<file path="config.mk">
export PLATFORM = asap7
export DESIGN_NAME = alu_cmd_issuer_flat
export DESIGN_NICKNAME = d
export VERILOG_FILES = /design/src/rtl/alu_pkg.sv /design/src/rtl/alu_cmd_issuer_if.sv /design/src/rtl/alu_cmd_issuer_fifo.sv /design/src/rtl/alu_cmd_issuer.sv /design/src/flat_wrapper.sv
export SDC_FILE = /design/constraint.sdc
export NUM_CORES = 1
export LEC_CHECK = 0
export ABC_AREA = 1
export CELL_PAD_IN_SITES_DETAIL_PLACEMENT = 1
export CELL_PAD_IN_SITES_GLOBAL_PLACEMENT = 2
export CORE_UTILIZATION = 25
export CORNER = BC
export DETAILED_ROUTE_END_ITERATION = 16
export DONT_BUFFER_PORTS = 1
export HOLD_SLACK_MARGIN = 12.0
export PLACE_DENSITY = 0.59
export SYNTH_ARGS = -nofsm -noshare
export SYNTH_HDL_FRONTEND = slang
export SYNTH_SLANG_ARGS = --single-unit
</file>
<file path="constraint.sdc">
# times in ps, capacitances in fF
create_clock -name clk -period 260 [get_ports clk]
set_input_delay 13 -clock clk [delete_from_list [all_inputs] [get_ports clk]]
set_output_delay 13 -clock clk [all_outputs]
set_load 1 [all_outputs]
</file>
<file path="src/rtl/alu_pkg.sv">
// Shared definitions for the ALU command issuer: opcodes, FSM states and the
// packed command word that travels through the command FIFO.
package alu_pkg;

    localparam logic [2:0] OP_ADD = 3'b000;
    localparam logic [2:0] OP_SUB = 3'b001;
    localparam logic [2:0] OP_MUL = 3'b010;
    localparam logic [2:0] OP_DIV = 3'b011;
    localparam logic [2:0] OP_AND = 3'b100;
    localparam logic [2:0] OP_OR  = 3'b101;
    localparam logic [2:0] OP_XOR = 3'b110;

    localparam int CMD_W = 19;

    typedef enum logic [1:0] {
        ST_IDLE  = 2'd0,
        ST_ISSUE = 2'd1,
        ST_WAIT  = 2'd2,
        ST_RESP  = 2'd3
    } state_e;

    typedef struct packed {
        logic [2:0] op;
        logic [7:0] a;
        logic [7:0] b;
    } cmd_t;

    function automatic cmd_t pack_cmd(input logic [2:0] op, input logic [7:0] a, input logic [7:0] b);
        cmd_t c;
        c.op = op;
        c.a  = a;
        c.b  = b;
        return c;
    endfunction

endpackage

</file>
<file path="src/rtl/alu_cmd_issuer_if.sv">
// Bundle of the command, ALU start/done and response handshakes around the issuer.
// slave = issuer view, master = host/ALU environment view.
interface alu_cmd_issuer_if;

    logic        cmd_valid;
    logic        cmd_ready;
    logic [2:0]  cmd_op;
    logic [7:0]  cmd_a;
    logic [7:0]  cmd_b;

    logic        alu_start;
    logic [2:0]  alu_op;
    logic [7:0]  alu_a;
    logic [7:0]  alu_b;
    logic        alu_done;
    logic [15:0] alu_result;

    logic        rsp_valid;
    logic        rsp_ready;
    logic [15:0] rsp_result;
    logic [2:0]  rsp_op;
    logic        rsp_err;

    logic        busy;

    modport slave (
        input  cmd_valid, cmd_op, cmd_a, cmd_b,
        output cmd_ready,
        output alu_start, alu_op, alu_a, alu_b,
        input  alu_done, alu_result,
        output rsp_valid, rsp_result, rsp_op, rsp_err,
        input  rsp_ready,
        output busy
    );

    modport master (
        output cmd_valid, cmd_op, cmd_a, cmd_b,
        input  cmd_ready,
        input  alu_start, alu_op, alu_a, alu_b,
        output alu_done, alu_result,
        input  rsp_valid, rsp_result, rsp_op, rsp_err,
        output rsp_ready,
        input  busy
    );

endinterface

</file>
<file path="src/rtl/alu_cmd_issuer_fifo.sv">
// Small synchronous command FIFO; the head entry is visible combinationally so
// the issuer can load it in the same cycle it pops.
module alu_cmd_fifo
    import alu_pkg::*;
#(
    parameter int DEPTH = 4,
    parameter int WIDTH = CMD_W
) (
    input  logic             clk,
    input  logic             reset,
    input  logic             push,
    input  logic [WIDTH-1:0] din,
    input  logic             pop,
    output logic [WIDTH-1:0] dout,
    output logic             full,
    output logic             empty
);

    localparam int AW = $clog2(DEPTH);

    logic [WIDTH-1:0] mem [DEPTH];
    logic [AW:0]      wr_ptr_reg;
    logic [AW:0]      rd_ptr_reg;
    logic             do_push;
    logic             do_pop;

    // Extra pointer MSB distinguishes full from empty when the index bits match.
    assign empty   = (wr_ptr_reg == rd_ptr_reg);
    assign full    = (wr_ptr_reg[AW] != rd_ptr_reg[AW]) &&
                     (wr_ptr_reg[AW-1:0] == rd_ptr_reg[AW-1:0]);
    assign do_push = push && !full;
    assign do_pop  = pop && !empty;
    assign dout    = mem[rd_ptr_reg[AW-1:0]];

    always_ff @(posedge clk) begin
        if (reset) begin
            wr_ptr_reg <= '0;
            rd_ptr_reg <= '0;
        end else begin
            if (do_push) wr_ptr_reg <= wr_ptr_reg + 1'b1;
            if (do_pop)  rd_ptr_reg <= rd_ptr_reg + 1'b1;
        end
    end

    always_ff @(posedge clk) begin
        if (do_push) mem[wr_ptr_reg[AW-1:0]] <= din;
    end

endmodule

</file>
<file path="src/rtl/alu_cmd_issuer.sv">
// Issues buffered ALU commands one at a time over a start/done interface and
// returns each result (or a timeout error) on a valid/ready response port.
module alu_cmd_issuer
    import alu_pkg::*;
#(
    parameter int DEPTH   = 4,
    parameter int TIMEOUT = 64
) (
    input  logic              clk,
    input  logic              reset,
    alu_cmd_issuer_if.slave   bus
);

    localparam int CW = $clog2(TIMEOUT);

    state_e          state_reg;
    logic [CW-1:0]   cnt_reg;
    logic            done_q_reg;
    logic            alu_start_reg;
    logic [2:0]      alu_op_reg;
    logic [7:0]      alu_a_reg;
    logic [7:0]      alu_b_reg;
    logic            rsp_valid_reg;
    logic [15:0]     rsp_result_reg;
    logic [2:0]      rsp_op_reg;
    logic            rsp_err_reg;

    logic            fifo_full;
    logic            fifo_empty;
    logic            fifo_push;
    logic            fifo_pop;
    cmd_t            fifo_din;
    cmd_t            fifo_head;
    logic            done_rise;

    assign fifo_push = bus.cmd_valid && !fifo_full;
    assign fifo_pop  = (state_reg == ST_IDLE) && !fifo_empty;
    assign fifo_din  = pack_cmd(bus.cmd_op, bus.cmd_a, bus.cmd_b);
    assign done_rise = bus.alu_done && !done_q_reg;

    alu_cmd_fifo #(
        .DEPTH (DEPTH),
        .WIDTH (CMD_W)
    ) u_fifo (
        .clk   (clk),
        .reset (reset),
        .push  (fifo_push),
        .din   (fifo_din),
        .pop   (fifo_pop),
        .dout  (fifo_head),
        .full  (fifo_full),
        .empty (fifo_empty)
    );

    always_ff @(posedge clk) begin
        if (reset) begin
            state_reg      <= ST_IDLE;
            cnt_reg        <= '0;
            done_q_reg     <= 1'b0;
            alu_start_reg  <= 1'b0;
            alu_op_reg     <= '0;
            alu_a_reg      <= '0;
            alu_b_reg      <= '0;
            rsp_valid_reg  <= 1'b0;
            rsp_result_reg <= '0;
            rsp_op_reg     <= '0;
            rsp_err_reg    <= 1'b0;
        end else begin
            // Edge detector runs in every state so a level left high from an
            // earlier op never counts as a fresh completion.
            done_q_reg <= bus.alu_done;
            case (state_reg)
                ST_IDLE: begin
                    if (!fifo_empty) begin
                        alu_op_reg    <= fifo_head.op;
                        alu_a_reg     <= fifo_head.a;
                        alu_b_reg     <= fifo_head.b;
                        alu_start_reg <= 1'b1;
                        state_reg     <= ST_ISSUE;
                    end
                end
                ST_ISSUE: begin
                    alu_start_reg <= 1'b0;
                    cnt_reg       <= '0;
                    state_reg     <= ST_WAIT;
                end
                ST_WAIT: begin
                    cnt_reg <= cnt_reg + 1'b1;
                    if (done_rise) begin
                        rsp_result_reg <= bus.alu_result;
                        rsp_op_reg     <= alu_op_reg;
                        rsp_err_reg    <= 1'b0;
                        rsp_valid_reg  <= 1'b1;
                        state_reg      <= ST_RESP;
                    end else if (cnt_reg == CW'(TIMEOUT - 1)) begin
                        rsp_result_reg <= '0;
                        rsp_op_reg     <= alu_op_reg;
                        rsp_err_reg    <= 1'b1;
                        rsp_valid_reg  <= 1'b1;
                        state_reg      <= ST_RESP;
                    end
                end
                ST_RESP: begin
                    if (bus.rsp_ready) begin
                        rsp_valid_reg <= 1'b0;
                        state_reg     <= ST_IDLE;
                    end
                end
                default: state_reg <= ST_IDLE;
            endcase
        end
    end

    assign bus.cmd_ready  = !fifo_full;
    assign bus.alu_start  = alu_start_reg;
    assign bus.alu_op     = alu_op_reg;
    assign bus.alu_a      = alu_a_reg;
    assign bus.alu_b      = alu_b_reg;
    assign bus.rsp_valid  = rsp_valid_reg;
    assign bus.rsp_result = rsp_result_reg;
    assign bus.rsp_op     = rsp_op_reg;
    assign bus.rsp_err    = rsp_err_reg;
    assign bus.busy       = (state_reg != ST_IDLE) || !fifo_empty;

endmodule

</file>
<file path="src/flat_wrapper.sv">
// flat-port wrapper written by rule: the top's interface ports become plain ports
module alu_cmd_issuer_flat import alu_pkg::*;
#(
    parameter int DEPTH   = 4,
    parameter int TIMEOUT = 64
)
  (clk, reset, bus_cmd_valid, bus_cmd_op, bus_cmd_a, bus_cmd_b, bus_cmd_ready, bus_alu_start, bus_alu_op, bus_alu_a, bus_alu_b, bus_alu_done, bus_alu_result, bus_rsp_valid, bus_rsp_result, bus_rsp_op, bus_rsp_err, bus_rsp_ready, bus_busy);
  alu_cmd_issuer_if bus_i ();
  input  logic clk;
  input  logic reset;
  input wire logic [$bits(bus_i.cmd_valid)-1:0] bus_cmd_valid;
  input wire logic [$bits(bus_i.cmd_op)-1:0] bus_cmd_op;
  input wire logic [$bits(bus_i.cmd_a)-1:0] bus_cmd_a;
  input wire logic [$bits(bus_i.cmd_b)-1:0] bus_cmd_b;
  output wire logic [$bits(bus_i.cmd_ready)-1:0] bus_cmd_ready;
  output wire logic [$bits(bus_i.alu_start)-1:0] bus_alu_start;
  output wire logic [$bits(bus_i.alu_op)-1:0] bus_alu_op;
  output wire logic [$bits(bus_i.alu_a)-1:0] bus_alu_a;
  output wire logic [$bits(bus_i.alu_b)-1:0] bus_alu_b;
  input wire logic [$bits(bus_i.alu_done)-1:0] bus_alu_done;
  input wire logic [$bits(bus_i.alu_result)-1:0] bus_alu_result;
  output wire logic [$bits(bus_i.rsp_valid)-1:0] bus_rsp_valid;
  output wire logic [$bits(bus_i.rsp_result)-1:0] bus_rsp_result;
  output wire logic [$bits(bus_i.rsp_op)-1:0] bus_rsp_op;
  output wire logic [$bits(bus_i.rsp_err)-1:0] bus_rsp_err;
  input wire logic [$bits(bus_i.rsp_ready)-1:0] bus_rsp_ready;
  output wire logic [$bits(bus_i.busy)-1:0] bus_busy;
  assign bus_i.cmd_valid = bus_cmd_valid;
  assign bus_i.cmd_op = bus_cmd_op;
  assign bus_i.cmd_a = bus_cmd_a;
  assign bus_i.cmd_b = bus_cmd_b;
  assign bus_cmd_ready = bus_i.cmd_ready;
  assign bus_alu_start = bus_i.alu_start;
  assign bus_alu_op = bus_i.alu_op;
  assign bus_alu_a = bus_i.alu_a;
  assign bus_alu_b = bus_i.alu_b;
  assign bus_i.alu_done = bus_alu_done;
  assign bus_i.alu_result = bus_alu_result;
  assign bus_rsp_valid = bus_i.rsp_valid;
  assign bus_rsp_result = bus_i.rsp_result;
  assign bus_rsp_op = bus_i.rsp_op;
  assign bus_rsp_err = bus_i.rsp_err;
  assign bus_i.rsp_ready = bus_rsp_ready;
  assign bus_busy = bus_i.busy;
  alu_cmd_issuer #(.DEPTH(DEPTH), .TIMEOUT(TIMEOUT)) u_core (.clk(clk), .reset(reset), .bus(bus_i));
endmodule
</file>
==> impl_metrics.env, run 1 <==
export IMPL_stdcell_count=1241
export IMPL_worst_clock_skew_ps=7.05
export IMPL_p_int_uw=2410
export IMPL_synth_comb_area_leader="simple AND/OR/NAND/NOR gates"
export IMPL_cp_required_ps=319
export IMPL_clock_root_buffer="BUFx4"
export IMPL_clk_latency_ps=65
export IMPL_post_place_ws_ps=34.1
export IMPL_io_pins=83
export IMPL_core_area_um2=391
export IMPL_synth_seq_area_share_pct=38.9
export IMPL_layout_drive_gt1_share_pct=33.8
export IMPL_grt_pass1_wl_um=3510
export IMPL_synth_area_leader_cell="DFFHQNx1"
export IMPL_slew_violations=0
export IMPL_diodes=0
export IMPL_critPathKind="flop to flop"
export IMPL_hp_class="primary input to flop"
export IMPL_post_cts_setup_buffers=0
export IMPL_first_pass_iters=3
export IMPL_clkSlewWorstSetupHoldPaths_ps=12
export IMPL_syn_avg_cell_area_um2=0.123
export IMPL_worstPathArrival_ps=303
export IMPL_synth_xor_area_share_pct=1.17
export IMPL_slew_headroom_pct=47.9
export IMPL_startpoint_type="flop"
export IMPL_tightest_slew_ps=167
export IMPL_htreeDepth=4
export IMPL_synthToLayoutAreaGrowth_pct=29.9
export IMPL_reg2regPathDepth=11
export IMPL_grt_pass1_vias=6706
export IMPL_synth_compound_area_share_pct=22.2
export IMPL_swShare_pct=34.5
export IMPL_final_cell_mix="BUFx2 (290), INVx1 (154), NAND2x1 (148)"
export IMPL_hold_slack_ps=13.5
export IMPL_viasPerCell=5.79
export IMPL_wl_m3_um=1080
export IMPL_die_area_um2=479
export IMPL_yosys_warnings=1
export IMPL_tritoncts="done"
export IMPL_drt_iter0_drc=64
export IMPL_clkPwrFrac_pct=26.4
export IMPL_vias=7189
export IMPL_largest_reg_flops=76
export IMPL_netlist_area_um2=98.9
export IMPL_p_sw_uw=1270
export IMPL_crit_path_max_fanout=17
export IMPL_p_leak_uw=0.0797
export IMPL_io_buffers=0
export IMPL_min_from="reset"
export IMPL_start_util_pct=25.3
export IMPL_die_h_um=21.9
export IMPL_drc_errors=0
export IMPL_cp_end_kind="flop"
export IMPL_mostFrequentLayoutCell="BUFx2"
export IMPL_cts_max_path_buffers=2
export IMPL_max_clock_freq_mhz=4100
export IMPL_placed_area_um2=101
export IMPL_min_period_over_period_pct=93.8
export IMPL_wl_m4_um=119
export IMPL_grt_use_total_pct=5.82
export IMPL_synthCells=802
export IMPL_dp_hpwl_um=1450
export IMPL_nNetsFinal=1123
export IMPL_dp_cells=921
export IMPL_seqPwrFrac_pct=35.4
export IMPL_clkSinkCount=132
export IMPL_synth_top_flop_cell="DFFHQNx1"
export IMPL_setup_viol_count_final=0
export IMPL_cp_startpoint="u_core.state_reg[0]"
export IMPL_cts_buffers=17
export IMPL_ys_ff_latch=132
export IMPL_ys_types=25
export IMPL_multi_input_area_um2=49.4
export IMPL_combPwrFrac_pct=38.3
export IMPL_cap_violations=0
export IMPL_grt_max_degree=45
export IMPL_die_w_um=21.9
export IMPL_async_flop_share_pct=0
export IMPL_synth_area_leaders="DFFHQNx1 (39%), NAND2x1 (13%), OAI21x1 (9.6%)"
export IMPL_finalHoldViolCount=0
export IMPL_gp_congestion=0.515
export IMPL_syn_nets=842
export IMPL_ir_drop_mv=6.32
export IMPL_status="complete, no violations"
export IMPL_routed_wl_um=2320
export IMPL_final_seq_area_um2=38.5
export IMPL_fillers=2317
export IMPL_overflow=0
export IMPL_rsz0062_at_grt="no"
export IMPL_routedWlPerCell_um=1.87
export IMPL_synthAdderAreaFrac_pct=0
export IMPL_fin_crit_ps=244
export IMPL_m2_length_um=1070
export IMPL_reg2reg_from="u_core.state_reg[0]"
export IMPL_yosysTopAreaCellShare_pct=38.9
export IMPL_rows=73
export IMPL_ant_nets=0
export IMPL_min_path_cells=2
export IMPL_synthSimpleGateAreaFrac_pct=26.6
export IMPL_finalSetupTns_ps=0
export IMPL_final_setup_worst_slack_ps=16.2
export IMPL_p_per_area_nw_per_um2=28600
export IMPL_stdcell_area_um2=128
==> repair_timing <==
item / 4_1_cts / 5_1_grt
hold endpoints to repair: 132 / 46
gates resized for setup: 0 / 0
endpoints found under the setup margin: 0 / 0
hold buffers: 191 / 98
==> final timing paths <==
| kind | slack [ps] | to |
|---|---|---|
| worst max register to register | 16 | u_core.bus.rsp_result[1] |
| worst min-delay path | 13 | u_core.u_fifo.rd_ptr_reg[1] |
| worst min register to register | 43 | u_core.u_fifo.mem[0][18] |
| worst max-delay path | 16 | u_core.bus.rsp_result[1] |
==> layout make-up <==
cell class,instances,share of cell area [%]
Tap cell,146,3.32
Clock buffer,29,4.63
Timing Repair Buffer,310,18.1
Clock inverter,2,0.136
Multi-Input combinational cell,466,38.5
Inverter,156,5.34
Sequential cell,132,30.0
==> power by group through the flow <==
| stage | sequential, µW | combinational (µW) | clock [µW] |
|---|---|---|---|
| 2_1_floorplan | 1290 | 1140 | 0 |
| 3_3_place_gp | 1330 | 1230 | 0 |
| 3_5_place_dp | 1330 | 1230 | 0 |
| 4_1_cts | 1310 | 1380 | 992 |
| 5_1_grt | 1320 | 1500 | 1020 |
| 6_report | 1300 | 1410 | 969 |
==> stage by stage <==
| step | total power (µW) | util (%) |
|---|---|---|
| 2_1_floorplan | 2440 | - |
| 3_3_place_gp | 2560 | 25.9 |
| 3_5_place_dp | 2560 | 25.9 |
| 4_1_cts | 3670 | 31.0 |
| 5_1_grt | 3830 | 32.9 |
| 6_report | 3680 | 32.9 |
==> per-layer routing <==
metal / GRT usage (%) / vias up / part of all wire (%)
M1: - / 3042 / -
M2: 13.9 / 3905 / 46
M3: 10.8 / 193 / 46
M4: 1.95 / 49 / 5.1
M5: 1.81 / 0 / 2.3
M6: 0 / 0 / 0
M7: 0 / - / 0
==> synthesized netlist by cell type (3+ instances only) <==
cell type    n
INVx1      155
BUFx6f       5
DFFHQNx1   132
XNOR2x2      3
AND3x1       4
OA21x2       5
OA211x2      3
NAND3x1     41
NOR2x1      55
NOR2x2       6
AO21x1      64
BUFx4f       3
AOI22x1     19
NAND2x1    148
BUFx3       10
BUFx2       30
AOI21x1     23
AND2x2       5
OAI21x1     81
==> cells by family (layout without fill, tap and decap cells) <==
| kind of cell | after synthesis | in the layout |
|---|---|---|
| AO/OA/AOI/OAI | 198 | 198 |
| XOR/XNOR | 7 | 7 |
| AND/OR/NAND/NOR | 261 | 261 |
| flip-flops | 132 | 132 |
| buffers and inverters | 204 | 497 |
==> critical path: stages (launching register included) <==
cell      delay, ps
DFFHQNx1         48
INVx1            26
NOR2x2           20
INVx2            20
NOR2x2           11
BUFx3            27
NAND2x1          15
BUFx2            16
AOI21x1           7
BUFx2            19
BUFx2            13
BUFx2            13
(Power assumes the default switching activity.)
==> run 2, diff against run 1 <==
--- a/config.mk
+++ b/config.mk
@@ -12,7 +12,7 @@
 export CORNER = BC
 export DETAILED_ROUTE_END_ITERATION = 16
 export DONT_BUFFER_PORTS = 1
-export HOLD_SLACK_MARGIN = 12.0
+export HOLD_SLACK_MARGIN = 15.0
 export PLACE_DENSITY = 0.59
 export SYNTH_ARGS = -nofsm -noshare
 export SYNTH_HDL_FRONTEND = slang
==> run 2 against run 1 <==
Compared with the run above:
- clock-buffer cell count unchanged
- final cell count is the same
- utilization unchanged
- critical path type unchanged
- largest cell class unchanged
- largest power group unchanged
==> impl_metrics.env, run 2 (synthesis gave the netlist of run 1 again) <==
export IMPL_p_leak_uw=0.0796
export IMPL_final_cell_mix="BUFx2 (290), INVx1 (154), NAND2x1 (148)"
export IMPL_overflow=0
export IMPL_grt_use_m3_pct=10.8
export IMPL_diodes=0
export IMPL_grt_use_total_pct=5.82
export IMPL_p_per_area_nw_per_um2=28600
export IMPL_clkSlewWorstSetupHoldPaths_ps=12
export IMPL_cp_required_ps=315
export IMPL_tritoncts="done"
export IMPL_path_delay_family="buffers and inverters"
export IMPL_min_period_over_period_pct=93.5
export IMPL_routedWlPerCell_um=1.88
export IMPL_fillers=2327
export IMPL_clk_latency_ps=65
export IMPL_mostFrequentLayoutCell="BUFx2"
export IMPL_drc_errors=0
export IMPL_fin_crit_ps=243
export IMPL_grt_pass1_vias=6685
export IMPL_setup_viol_count_final=0
export IMPL_htreeDepth=4
export IMPL_grt_util_m4_pct=2.00
export IMPL_vias=7238
export IMPL_die_w_um=21.9
export IMPL_ant_nets=0
export IMPL_worst_clock_skew_ps=7.10
export IMPL_status="complete, no violations"
export IMPL_max_clock_freq_mhz=4110
export IMPL_path_common_cell="BUFx2"
export IMPL_io_buffers=0
export IMPL_largest_reg_flops=76
export IMPL_critPathKind="flop to flop"
export IMPL_clock_root_buffer="BUFx4"
export IMPL_synthToLayoutAreaGrowth_pct=29.9
export IMPL_first_pass_iters=3
export IMPL_die_h_um=21.9
export IMPL_routed_wl_um=2330
export IMPL_start_util_pct=25.3
export IMPL_finalHoldViolCount=0
export IMPL_die_area_um2=479
export IMPL_io_pins=83
export IMPL_worstPathArrival_ps=298
export IMPL_grt_busiest_layer="M2"
export IMPL_final_core_util_pct=32.9
export IMPL_cp_slowest_cell="DFFHQNx1"
export IMPL_hp_class="primary input to flop"
export IMPL_critPathMaxStageDelay_ps=63
export IMPL_cp_cell_sequence="XNOR2x2 -> NAND2x1 -> OAI21x1 -> BUFx2 -> BUFx2 -> NOR2x2 -> BUFx6f -> NAND3x1 -> BUFx2 -> NAND2x1 -> BUFx2"
export IMPL_slew_violations=0
export IMPL_cap_violations=0
export IMPL_cts_buffers=17
export IMPL_ir_drop_mv=6.31
export IMPL_rows=73
export IMPL_cp_end_kind="flop"
export IMPL_finalSetupTns_ps=0
export IMPL_clkSinkCount=132
export IMPL_slew_headroom_pct=46.4
export IMPL_grt_max_degree=45
export IMPL_rsz0062_at_grt="no"
export IMPL_layout_drive_gt1_share_pct=33.8
export IMPL_drt_iter0_drc=71
export IMPL_path_buf_inv=5
export IMPL_gp_congestion=0.515
export IMPL_gr_usage_m2_pct=14.0
export IMPL_startpoint_type="flop"
export IMPL_dp_hpwl_um=1450
export IMPL_crit_path_max_fanout=19
export IMPL_nNetsFinal=1123
export IMPL_cts_max_path_buffers=2
export IMPL_tightest_slew_ps=172
export IMPL_core_area_um2=391
export IMPL_grt_pass1_wl_um=3510
export IMPL_viasPerCell=5.83
-- run 2: cell counts in the layout (fill, tap and decap cells not counted) --
No cell type changed its count.
-- run 2: cell type report --
type                    instances  area [µm²]  share of cell area [%]
inverters                     156        6.85                    5.34
multi-input cells             466        49.4                    38.5
well taps                     146        4.26                    3.32
repair buffers                310        23.3                    18.1
flip-flops and latches        132        38.5                    30.0
clock inverters                 2       0.175                   0.136
clock buffers                  29        5.95                    4.63
-- run 2: worst min-delay path: stages --
cell and delay, ps:
BUFx2 10, BUFx2 12, BUFx2 12, BUFx2 12
BUFx2 16, NAND3x1 13, NAND2x1 6
-- run 2: through the flow --
stage	power, µW	std cells	setup WS [ps]	area [µm²]	hold WS (ps)
6_report	3680	1241	16.9	128	20.1
5_1_grt	3830	1241	6.82	128	16.3
4_1_cts	3680	1144	20.2	121	-49.9
3_5_place_dp	2560	921	34.1	101	11.9
3_3_place_gp	2560	921	37.1	101	11.7
2_1_floorplan	2440	802	60.7	98.9	15.2
-- run 2: layer usage --
metal  vias to the layer above  wire, µm
M7                           -         0
M3                         208      1080
M6                           0         0
M5                           0        56
M2                        3937      1070
M4                          51       121
M1                        3042         -
-- run 2: final timing paths --
| check | start | slack, ps | cells after the start | end |
|---|---|---|---|---|
| max reg2reg | u_core.u_fifo.rd_ptr_reg[0] | 17 | 11 | u_core.u_fifo.mem[0][3] |
| min | bus_cmd_a[1] | 20 | 7 | u_core.u_fifo.mem[1][9] |
| max | u_core.u_fifo.rd_ptr_reg[0] | 17 | 11 | u_core.u_fifo.mem[0][3] |
| min reg2reg | u_core.u_fifo.mem[0][18] | 43 | 3 | u_core.u_fifo.mem[0][18] |
-- run 2: report_power, final --
group	internal [µW]	switching [µW]	leakage, µW	total, µW
Combinational	588	818	0.0527	1410
Clock	641	329	0.00578	969
Sequential	1180	123	0.0211	1300
-- run 2: timing repair --
| action | CTS | global route |
|---|---|---|
| gates resized for setup | 0 | 0 |
| hold endpoints to repair | 132 | 49 |
| setup buffers | 0 | 0 |
| hold buffers | 192 | 97 |
==> run 3, diff against run 2 <==
--- a/config.mk
+++ b/config.mk
@@ -6,14 +6,12 @@
 export NUM_CORES = 1
 export LEC_CHECK = 0
 export ABC_AREA = 1
-export CELL_PAD_IN_SITES_DETAIL_PLACEMENT = 1
-export CELL_PAD_IN_SITES_GLOBAL_PLACEMENT = 2
 export CORE_UTILIZATION = 25
 export CORNER = BC
 export DETAILED_ROUTE_END_ITERATION = 16
 export DONT_BUFFER_PORTS = 1
 export HOLD_SLACK_MARGIN = 15.0
-export PLACE_DENSITY = 0.59
+export PLACE_DENSITY = 0.45
 export SYNTH_ARGS = -nofsm -noshare
 export SYNTH_HDL_FRONTEND = slang
 export SYNTH_SLANG_ARGS = --single-unit
==> run 3 against run 2 <==
Compared with the run above:
- utilization grew 0.37 points
- non-clock buffer count up 19
- register-to-register slack better by 2 ps
- critical path type unchanged
- sequential share of layout area shrank 0.34 points
- clock power rose by 0.9%
==> impl_metrics.env, run 3 (synthesis gave the netlist of run 1 again) <==
export IMPL_start_util_pct=25.3
export IMPL_first_pass_iters=2
export IMPL_mostFrequentLayoutCell="BUFx2"
export IMPL_wl_m3_um=1040
export IMPL_p_leak_uw=0.0803
export IMPL_die_h_um=21.9
export IMPL_clkSinkCount=132
export IMPL_reg2regPathDepth=10
export IMPL_final_setup_worst_slack_ps=18.7
export IMPL_die_w_um=21.9
export IMPL_crit_end="u_core.bus.rsp_result[3]"
export IMPL_drt_iter0_drc=76
export IMPL_clk_latency_ps=64
export IMPL_htreeDepth=4
export IMPL_ant_nets=0
export IMPL_cts_max_path_buffers=2
export IMPL_status="complete, no violations"
export IMPL_cp_slowest_cell="DFFHQNx1"
export IMPL_max_clock_freq_mhz=4140
export IMPL_io_buffers=0
export IMPL_p_per_area_nw_per_um2=28600
export IMPL_layout_drive_gt1_share_pct=35.0
export IMPL_final_cell_mix="BUFx2 (305), INVx1 (154), NAND2x1 (148)"
export IMPL_cp_end_kind="flop"
export IMPL_synthToLayoutAreaGrowth_pct=31.3
export IMPL_setup_viol_count_final=0
export IMPL_post_place_ws_ps=37.4
export IMPL_multi_input_area_um2=49.4
export IMPL_grt_use_total_pct=5.50
export IMPL_routedWlPerCell_um=1.73
export IMPL_finalHoldViolCount=0
export IMPL_final_seq_area_um2=38.5
export IMPL_cp_startpoint="u_core.state_reg[0]"
export IMPL_cts_buffers=17
export IMPL_tightest_slew_ps=171
export IMPL_grt_pass1_wl_um=3330
export IMPL_ir_drop_mv=6.14
export IMPL_routed_wl_um=2180
export IMPL_die_area_um2=479
export IMPL_reg2reg_from="u_core.state_reg[0]"
export IMPL_slew_violations=0
export IMPL_slew_headroom_pct=46.6
export IMPL_cp_cell_sequence="INVx1 -> NOR2x2 -> INVx2 -> NOR2x2 -> BUFx3 -> NAND2x1 -> BUFx2 -> BUFx2 -> AOI21x1 -> BUFx2"
export IMPL_min_period_over_period_pct=92.8
export IMPL_worst_clock_skew_ps=3.97
export IMPL_rsz0062_at_grt="no"
export IMPL_worstPathArrival_ps=300
export IMPL_critPathKind="flop to flop"
export IMPL_m2_length_um=957
export IMPL_placed_area_um2=101
export IMPL_stdcell_area_um2=130
export IMPL_cp_depth=10
export IMPL_fin_crit_ps=241
export IMPL_overflow=0
export IMPL_critPathMaxStageDelay_ps=49
export IMPL_drc_errors=0
export IMPL_dp_hpwl_um=1410
export IMPL_path_buf_inv=6
export IMPL_cp_required_ps=318
export IMPL_diodes=0
export IMPL_nNetsFinal=1142
export IMPL_dp_cells=924
export IMPL_path_common_cell="BUFx2"
export IMPL_top_layer="M5"
export IMPL_startpoint_type="flop"
export IMPL_post_cts_setup_buffers=0
export IMPL_crit_path_max_fanout=17
export IMPL_hp_class="primary input to flop"
export IMPL_grt_max_degree=45
export IMPL_clock_root_buffer="BUFx4"
export IMPL_grt_pass1_vias=6487
export IMPL_finalSetupTns_ps=0
export IMPL_timing_reg2reg_setup_slack_ps=19
export IMPL_io_pins=83
export IMPL_clkSlewWorstSetupHoldPaths_ps=13
export IMPL_cap_violations=0
export IMPL_stdcell_count=1261
export IMPL_wl_m4_um=126
export IMPL_gp_congestion=0.520
export IMPL_core_area_um2=391
export IMPL_path_delay_family="buffers and inverters"
export IMPL_rows=73
export IMPL_tritoncts="done"
export IMPL_vias=7237
export IMPL_r2r_end="u_core.bus.rsp_result[3]"
export IMPL_largest_reg_flops=76
export IMPL_viasPerCell=5.74
export IMPL_fillers=1890
-- run 3: cell count changes in the layout (fill, tap and decap cells not counted) --
cell	delta
BUFx2	+15
BUFx6f	-1
INVx3	+4
BUFx12	+1
BUFx3	+4
INVx5	+1
BUFx4f	-4
-- run 3: what timing repair did --
action	4_1_cts	5_1_grt
setup endpoints to repair	0	0
hold buffers	192	113
gates resized for setup	0	0
endpoints found under the hold margin	132	62
-- run 3: per-layer routing --
layer | up-vias | global-route usage [%]
M3 | 240 | 10.6
M1 | 3081 | -
M7 | - | 0
M6 | 0 | 0
M2 | 3859 | 12.9
M4 | 57 | 1.87
M5 | 0 | 1.56
-- run 3: worst min-delay path by stage --
stage	from	endpoint	slack (ps)	cells after the start
after floorplan	bus_alu_done	u_core.done_q_reg	15	1
after global placement	reset	u_core.bus.rsp_result[12]	12	1
after detailed placement	reset	u_core.bus.rsp_result[2]	12	1
after CTS	bus_alu_result[2]	u_core.bus.rsp_result[2]	-51	2
after global routing	bus_cmd_a[3]	u_core.u_fifo.mem[1][11]	16	7
final	bus_cmd_a[3]	u_core.u_fifo.mem[1][11]	18	7
-- run 3: worst reg2reg max path: stages, from the launching register on --
cell	delay, ps
DFFHQNx1	49
INVx1	27
NOR2x2	21
INVx2	20
NOR2x2	11
BUFx3	26
NAND2x1	26
BUFx2	16
BUFx2	13
AOI21x1	8
BUFx2	20
-- run 3: stage by stage --
step	power [µW]	util, %	hold slack (ps)
2_1_floorplan	2440	-	15.2
3_3_place_gp	2560	26.0	11.6
6_report	3710	33.2	17.7
3_5_place_dp	2560	26.0	11.9
4_1_cts	3690	31.1	-50.8
5_1_grt	3850	33.2	15.6
-- run 3: layout make-up --
class,count,area share (%)
Clock buffer,25,4.35
Clock inverter,7,0.438
Inverter,156,5.28
Multi-Input combinational cell,466,38.0
Sequential cell,132,29.7
Tap cell,146,3.28
Timing Repair Buffer,329,19.0
-- run 3: where the power goes --
| part | internal [µW] | leakage [µW] | switching (µW) |
|---|---|---|---|
| combinational | 605 | 0.0533 | 825 |
| clock | 635 | 0.00590 | 344 |
| sequential | 1180 | 0.0211 | 120 |
